===== config.mk =====
export PLATFORM = asap7
export DESIGN_NAME = input_event_unit_flat
export DESIGN_NICKNAME = d
export VERILOG_FILES = /design/src/rtl/input_event_unit_if.sv /design/src/rtl/input_event_unit.sv /design/src/flat_wrapper.sv
export SDC_FILE = /design/constraint.sdc
export NUM_CORES = 1
export LEC_CHECK = 0
export ABC_AREA = 1
export BUFFER_PORTS_ARGS = -buffer_cell BUFx2_ASAP7_75t_R
export CORE_ASPECT_RATIO = 1.5
export CORE_MARGIN = 0.75
export CORE_UTILIZATION = 30
export CORNER = TC
export CTS_CLUSTER_DIAMETER = 25
export DETAILED_ROUTE_END_ITERATION = 8
export PLACE_DENSITY_LB_ADDON = 0.12
export SLEW_MARGIN = 20
export SYNTH_ARGS = -nofsm -noshare
export SYNTH_HDL_FRONTEND = slang
export SYNTH_SLANG_ARGS = --single-unit
export TNS_END_PERCENT = 20

===== constraint.sdc =====
# times in ps, capacitances in fF
create_clock -name clk -period 190 [get_ports clk]
set_input_delay 38 -clock clk [delete_from_list [all_inputs] [get_ports clk]]
set_output_delay 38 -clock clk [all_outputs]
set_load 5 [all_outputs]

===== src/rtl/input_event_unit_if.sv =====
// Button front-end bus: raw pins and ack in, sticky event flags and debounced levels out.
interface input_event_unit_if #(
  parameter int N_BUTTONS = 5
);
  logic [N_BUTTONS-1:0]   buttons_in;
  logic                   ack;
  logic [2*N_BUTTONS-1:0] control_state;
  logic [N_BUTTONS-1:0]   held;
  logic                   event_pending;

  modport master (
    output buttons_in,
    output ack,
    input  control_state,
    input  held,
    input  event_pending
  );

  modport slave (
    input  buttons_in,
    input  ack,
    output control_state,
    output held,
    output event_pending
  );
endinterface


===== src/rtl/input_event_unit.sv =====
// Synchronise, debounce and edge-detect N buttons into sticky press/release flags (flag 3+D edges after pin change).
// No backpressure: events merge into pending flags until ack; a set in the same cycle as ack survives.
module input_event_unit #(
  parameter int N_BUTTONS       = 5,
  parameter int DEBOUNCE_CYCLES = 4,
  parameter int REPEAT_DELAY    = 0,
  parameter int REPEAT_PERIOD   = 8
) (
  input logic               clk,
  input logic               reset,
  input_event_unit_if.slave bus
);
  localparam int CW   = $clog2(DEBOUNCE_CYCLES + 1);
  localparam int RMAX = (REPEAT_DELAY > REPEAT_PERIOD) ? REPEAT_DELAY : REPEAT_PERIOD;
  localparam int RW   = $clog2(RMAX + 1);

  typedef enum logic [1:0] {R_IDLE, R_DELAY, R_REPEAT} rep_state_e;

  logic [N_BUTTONS-1:0]   s1, s2;
  logic [N_BUTTONS-1:0]   held, held_q;
  logic [N_BUTTONS-1:0]   rise, fall, rep;
  logic [2*N_BUTTONS-1:0] control_state;

  always_ff @(posedge clk) begin
    if (reset) begin
      s1     <= '0;
      s2     <= '0;
      held_q <= '0;
    end else begin
      s1     <= bus.buttons_in;
      s2     <= s1;
      held_q <= held;
    end
  end

  assign rise = held & ~held_q;
  assign fall = ~held & held_q;

  for (genvar i = 0; i < N_BUTTONS; i++) begin : g_chan
    logic [CW-1:0] cnt;
    logic          held_r;

    // Flip only after D consecutive cycles of disagreement with the current level.
    always_ff @(posedge clk) begin
      if (reset) begin
        cnt    <= '0;
        held_r <= 1'b0;
      end else if (s2[i] == held_r) begin
        cnt    <= '0;
      end else if (cnt == CW'(DEBOUNCE_CYCLES - 1)) begin
        held_r <= s2[i];
        cnt    <= '0;
      end else begin
        cnt    <= cnt + CW'(1);
      end
    end

    assign held[i] = held_r;

    if (REPEAT_DELAY > 0) begin : g_rep
      rep_state_e    state, state_n;
      logic [RW-1:0] rcnt, rcnt_n;
      logic          rep_c;

      always_ff @(posedge clk) begin
        if (reset) begin
          state <= R_IDLE;
          rcnt  <= '0;
        end else begin
          state <= state_n;
          rcnt  <= rcnt_n;
        end
      end

      // Release forces IDLE from any state, so no repeat fires once the level drops.
      always_comb begin
        state_n = state;
        rcnt_n  = rcnt;
        rep_c   = 1'b0;
        if (!held[i]) begin
          state_n = R_IDLE;
          rcnt_n  = '0;
        end else begin
          case (state)
            R_IDLE: begin
              if (rise[i]) begin
                state_n = R_DELAY;
                rcnt_n  = '0;
              end
            end
            R_DELAY: begin
              if (rcnt == RW'(REPEAT_DELAY - 1)) begin
                rep_c   = 1'b1;
                rcnt_n  = '0;
                state_n = R_REPEAT;
              end else begin
                rcnt_n  = rcnt + RW'(1);
              end
            end
            R_REPEAT: begin
              if (rcnt == RW'(REPEAT_PERIOD - 1)) begin
                rep_c  = 1'b1;
                rcnt_n = '0;
              end else begin
                rcnt_n = rcnt + RW'(1);
              end
            end
            default: begin
              state_n = R_IDLE;
              rcnt_n  = '0;
            end
          endcase
        end
      end

      assign rep[i] = rep_c;
    end else begin : g_norep
      assign rep[i] = 1'b0;
    end
  end

  // Set has priority over ack so an event landing on the ack edge is not lost.
  always_ff @(posedge clk) begin
    if (reset) begin
      control_state <= '0;
    end else begin
      control_state <= (control_state & ~{2*N_BUTTONS{bus.ack}}) | {rise | rep, fall};
    end
  end

  assign bus.control_state = control_state;
  assign bus.held          = held;
  assign bus.event_pending = |control_state;
endmodule


===== src/flat_wrapper.sv =====
// flat-port wrapper written by rule: the top's interface ports become plain ports
module input_event_unit_flat 
#(
  parameter int N_BUTTONS       = 5,
  parameter int DEBOUNCE_CYCLES = 4,
  parameter int REPEAT_DELAY    = 0,
  parameter int REPEAT_PERIOD   = 8
)
  (clk, reset, bus_buttons_in, bus_ack, bus_control_state, bus_held, bus_event_pending);
  input_event_unit_if #(.N_BUTTONS(N_BUTTONS)) bus_i ();
  input logic clk;
  input logic reset;
  input wire logic [$bits(bus_i.buttons_in)-1:0] bus_buttons_in;
  input wire logic [$bits(bus_i.ack)-1:0] bus_ack;
  output wire logic [$bits(bus_i.control_state)-1:0] bus_control_state;
  output wire logic [$bits(bus_i.held)-1:0] bus_held;
  output wire logic [$bits(bus_i.event_pending)-1:0] bus_event_pending;
  assign bus_i.buttons_in = bus_buttons_in;
  assign bus_i.ack = bus_ack;
  assign bus_control_state = bus_i.control_state;
  assign bus_held = bus_i.held;
  assign bus_event_pending = bus_i.event_pending;
  input_event_unit #(.N_BUTTONS(N_BUTTONS), .DEBOUNCE_CYCLES(DEBOUNCE_CYCLES), .REPEAT_DELAY(REPEAT_DELAY), .REPEAT_PERIOD(REPEAT_PERIOD)) u_core (.clk(clk), .reset(reset), .bus(bus_i));
endmodule

# Yosys cells after proc, flatten, opt, wreduce, memory -nomap -nowiden

Index checks and enable logic that the tools add are counted.

Bits in registers: 45
Input bits: 8
Output and inout bits: 16
Logic and storage cells: 52

$add $sub $neg: 5
Equality and inequality tests: 10
Bitwise operators: 12
Reductions and logical operators: 11

Operators by type and width:

| cell                                           | count |
|---|---|
| adder 3 x 1 -> 3 bit (second input constant)   | 5 |
| == test 3 x 2 -> 1 bit (second input constant) | 5 |
| OR reduction 3 bit                             | 5 |
| bitwise AND 10 bit                             | 1 |
| bitwise AND 5 bit                              | 2 |
| inverter 10 bit                                | 1 |
| inverter 5 bit                                 | 2 |
| bitwise OR 10 bit                              | 1 |
| AND reduction 2 bit                            | 5 |
| OR reduction 10 bit                            | 1 |
| == test 1 bit                                  | 5 |
| inverter 1 bit                                 | 5 |

# Longest topological paths before layout

Depth after elaboration: 3
Gate-level depth with buffers: 4
Depth with buffers taken out: 4

# Least setup slack after synthesis

Ideal clock, no wire load.

Kind: reg-to-output
Start point: reg u_core.control_state[2], in the netlist u_core.bus.control_state[2]
End point: out bus_event_pending
Arrival time: 116.9 ps
Data required time: 152.0 ps
Setup slack: 35.1 ps
Cell stages (with the launch flop): 4
Path buffers: 0
Cell sequence: DFFHQNx1 > NAND2x1 > NOR2x1 > NAND3x1

Word-level cells in the longest chain between the ends: 1

Ends and longest elaborated chain:

| item                     | line                    | RTL |
|---|---|---|
| start: declaration       | input_event_unit.sv:22  | `logic [2*N_BUTTONS-1:0] control_state;` |
| start signal: assignment | input_event_unit.sv:127 | `control_state <= (control_state & ~{2*N_BUTTONS{bus.ack}}) \| {rise \| rep, fall};` |
| OR reduction 10 bit      | input_event_unit.sv:133 | `assign bus.event_pending = \|control_state;` |
| end: declaration         | flat_wrapper.sv:17      | `output wire logic [$bits(bus_i.event_pending)-1:0] bus_event_pending;` |

Every way passes these cells.

# Worst setup path in the final report

Start point: reg u_core.control_state[3], in the netlist u_core.bus.control_state[3]
End point: out bus_event_pending

The elaborated chain is that of the path after synthesis.

==> flow_metrics.tcl <==
set metrics [dict create \
    fp.dieArea_um2 116.5 \
    power_mw 0.4905 \
    ys_ff_latch 45 \
    place_inst 272 \
    hp-start "bus_buttons_in[2]" \
    syn_nets 181 \
    pin_count 24 \
    synthTopCellsByArea "DFFHQNx1, NOR2x1, NAND2x1" \
    status "finished with violations" \
    die_width_um 9.066 \
    crit_path_start_kind "flip-flop" \
    insertion_delay_ps 57 \
    critPathRequiredTime_ps 152 \
    num_rows 41 \
    ys_seq_area_frac 0.5093 \
    r2r_start "u_core.g_chan[2].held_r" \
    p_leak_nw 30.83 \
    vias 1441 \
    cp-end-kind "output pin" \
    ir_worst_vdd_mv 3.658 \
    cp_top_family "flip-flops" \
    utilization 0.3855 \
    cp_max_fo 2 \
    path_cells "NAND2x1, NOR2x1, NAND3x1, BUFx3" \
    cp_slowest_cell "DFFHQNx1" \
    final_common_cell "DFFHQNx1" \
    die_y_um 12.85 \
    htreeDepth 2 \
    dr.first_iter.drc_count 13 \
    critPathLaunch "u_core.bus.control_state[3]" \
    cts_tree "built" \
    violations "negative setup slack" \
    routed_wl_um 383 \
    worstPathArrival_ps 193 \
    cts_sinks 45 \
    fin_cells 298 \
    max_freq_mhz 4336 \
    cts_buffers 5 \
    synthCells 173 \
    path_clk_slew_ps 25 \
    postRouteAntennaNets 0 \
    grt_pass1_vias 1506 \
    drv_cap 0 \
    yosysWarnings 1 \
    firstDrtPassIters 2 \
    hold_viol 0 \
    slew_viol_final 0 \
    synth_top_area_cell "DFFHQNx1" \
    netlist.area_leader.share 0.5093 \
    num_antenna_cells 0 \
    fin_ws_ps -40.65 \
    root_buffer "BUFx4" \
    hold_slack_ps 14.83 \
    synth_area_um2 25.76 \
    fin_skew_ps 3.014 \
    port_buffers 23 \
    min_path_type "in2reg" \
    period_minus_slack_ps 230.7 \
    routedWlPerCell_um 1.285 \
    core_um2 83.69 \
    path_class "reg2out" \
    cts_buffer_depth 2 \
    final_cell_mix "DFFHQNx1, NOR2x1, BUFx3" \
    slowest_delay_ps 58 \
    slew_headroom 0.7884 \
    setup_violations 15 \
    finalCritPeriodShare 1.214 \
    drc 0 \
    powerDensity_nw_per_um2 15200 \
    vias_per_cell 4.836 \
    rsz0062_at_grt "true" \
    synthDistinctLibCells 17 \
    gp_congestion 0.5033 \
    initial_core_util 0.3078 \
    grt_remaining_overflow 0 \
    grt_usage 0.04618 \
    grt_pass1_wl_um 648 \
    worst_pin_slew_ps 67.71 \
    syn_area_per_cell_um2 0.1489 \
    area_growth_pct 25.24 \
    fillers 433 \
    critPathBufInv 1 \
    drive_above_1_share 0.4167 \
    grt_max_degree 16 \
    nNetsFinal 223 \
    dp_hpwl_um 292.6 \
]
## power by group
group | leakage [nW] | switching [mW] | total [mW] | internal (mW)
Sequential | 9.92 | 0.00242 | 0.284 | 0.282
Clock | 1.28 | 0.0873 | 0.184 | 0.0968
Combinational | 19.6 | 0.0127 | 0.0222 | 0.00949
Total | 30.8 | 0.102 | 0.490 | 0.388
## worst register-to-register path: cells and delay by family, from the launching register on
kind          cells  stage delay, ps
flops             1              76
simple gates      3              54
buf+inv           1              22
## worst paths after layout
| check | slack [ps] | cells after the start | endpoint |
|---|---|---|---|
| min reg2reg | 49 | 1 | u_core.s2[4] |
| max | -41 | 4 | bus_event_pending |
| max reg2reg | 29 | 4 | u_core.g_chan[2].cnt[1] |
| min | 15 | 3 | u_core.s1[2] |
## per-stage QoR
step | setup TNS [ps] | setup WS [ps] | instance area [um^2]
after floorplan | 0 | 35.15 | 25.76
after global placement | 0 | 11.70 | 29.09
after detailed placement | 0 | 8.618 | 29.09
after CTS | -251.3 | -42.57 | 31.67
after global routing | -304.3 | -50.19 | 32.27
final | -173.2 | -40.65 | 32.27
## final cells by class
| cell class | count | area (um^2) | area share |
|---|---|---|---|
| Sequential cell | 45 | 13.12 | 0.4067 |
| Multi-Input combinational cell | 99 | 10.63 | 0.3294 |
| Timing Repair Buffer | 43 | 4.039 | 0.1252 |
| Tap cell | 82 | 2.391 | 0.07411 |
| Clock buffer | 8 | 0.9914 | 0.03073 |
| Inverter | 21 | 1.094 | 0.03389 |
## state kept, by name, summed over array words and instances, names as in the netlist
signal                    count
u_core.g_chan.cnt            15
u_core.bus.control_state     10
u_core.g_chan.held_r          5
u_core.held_q                 5
u_core.s1                     5
u_core.s2                     5
## cells by family after synthesis
| kind of cell | share of synthesized area |
|---|---|
| flops | 0.5093 |
| simple gates | 0.3107 |
| buf+inv | 0.07810 |
| compound gates | 0.1019 |
## metal layers
metal  vias to the layer above  wire (um)  GRT usage
M1                         619          -          -
M2                         747        141    0.08713
M3                          57        202    0.09765
M4                          18         24    0.01864
M5                           0         15    0.02173
M6                           0          0          0
M7                           -          0          0
## synth_stat cells
master	count
BUFx12f	2
BUFx2	5
NOR3x1	10
INVx1	15
NAND2x1	19
INVx2	5
NAND3x1	1
NOR2x1	23
DFFHQNx1	45
OAI21x1	5
INVx4	1
BUFx3	1
AOI21x1	5
AND3x1	5
NOR2x2	5
AO22x2	10
AND2x2	16
## repair_timing
action | in CTS | in global routing
setup buffers | 6 | 6
hold buffers | 5 | 1
setup endpoints to repair | 16 | 16
hold endpoints to repair | 5 | 1
resized for setup | 34 | 0
pin swaps | 1 | 1
(Power assumes the default switching activity.)
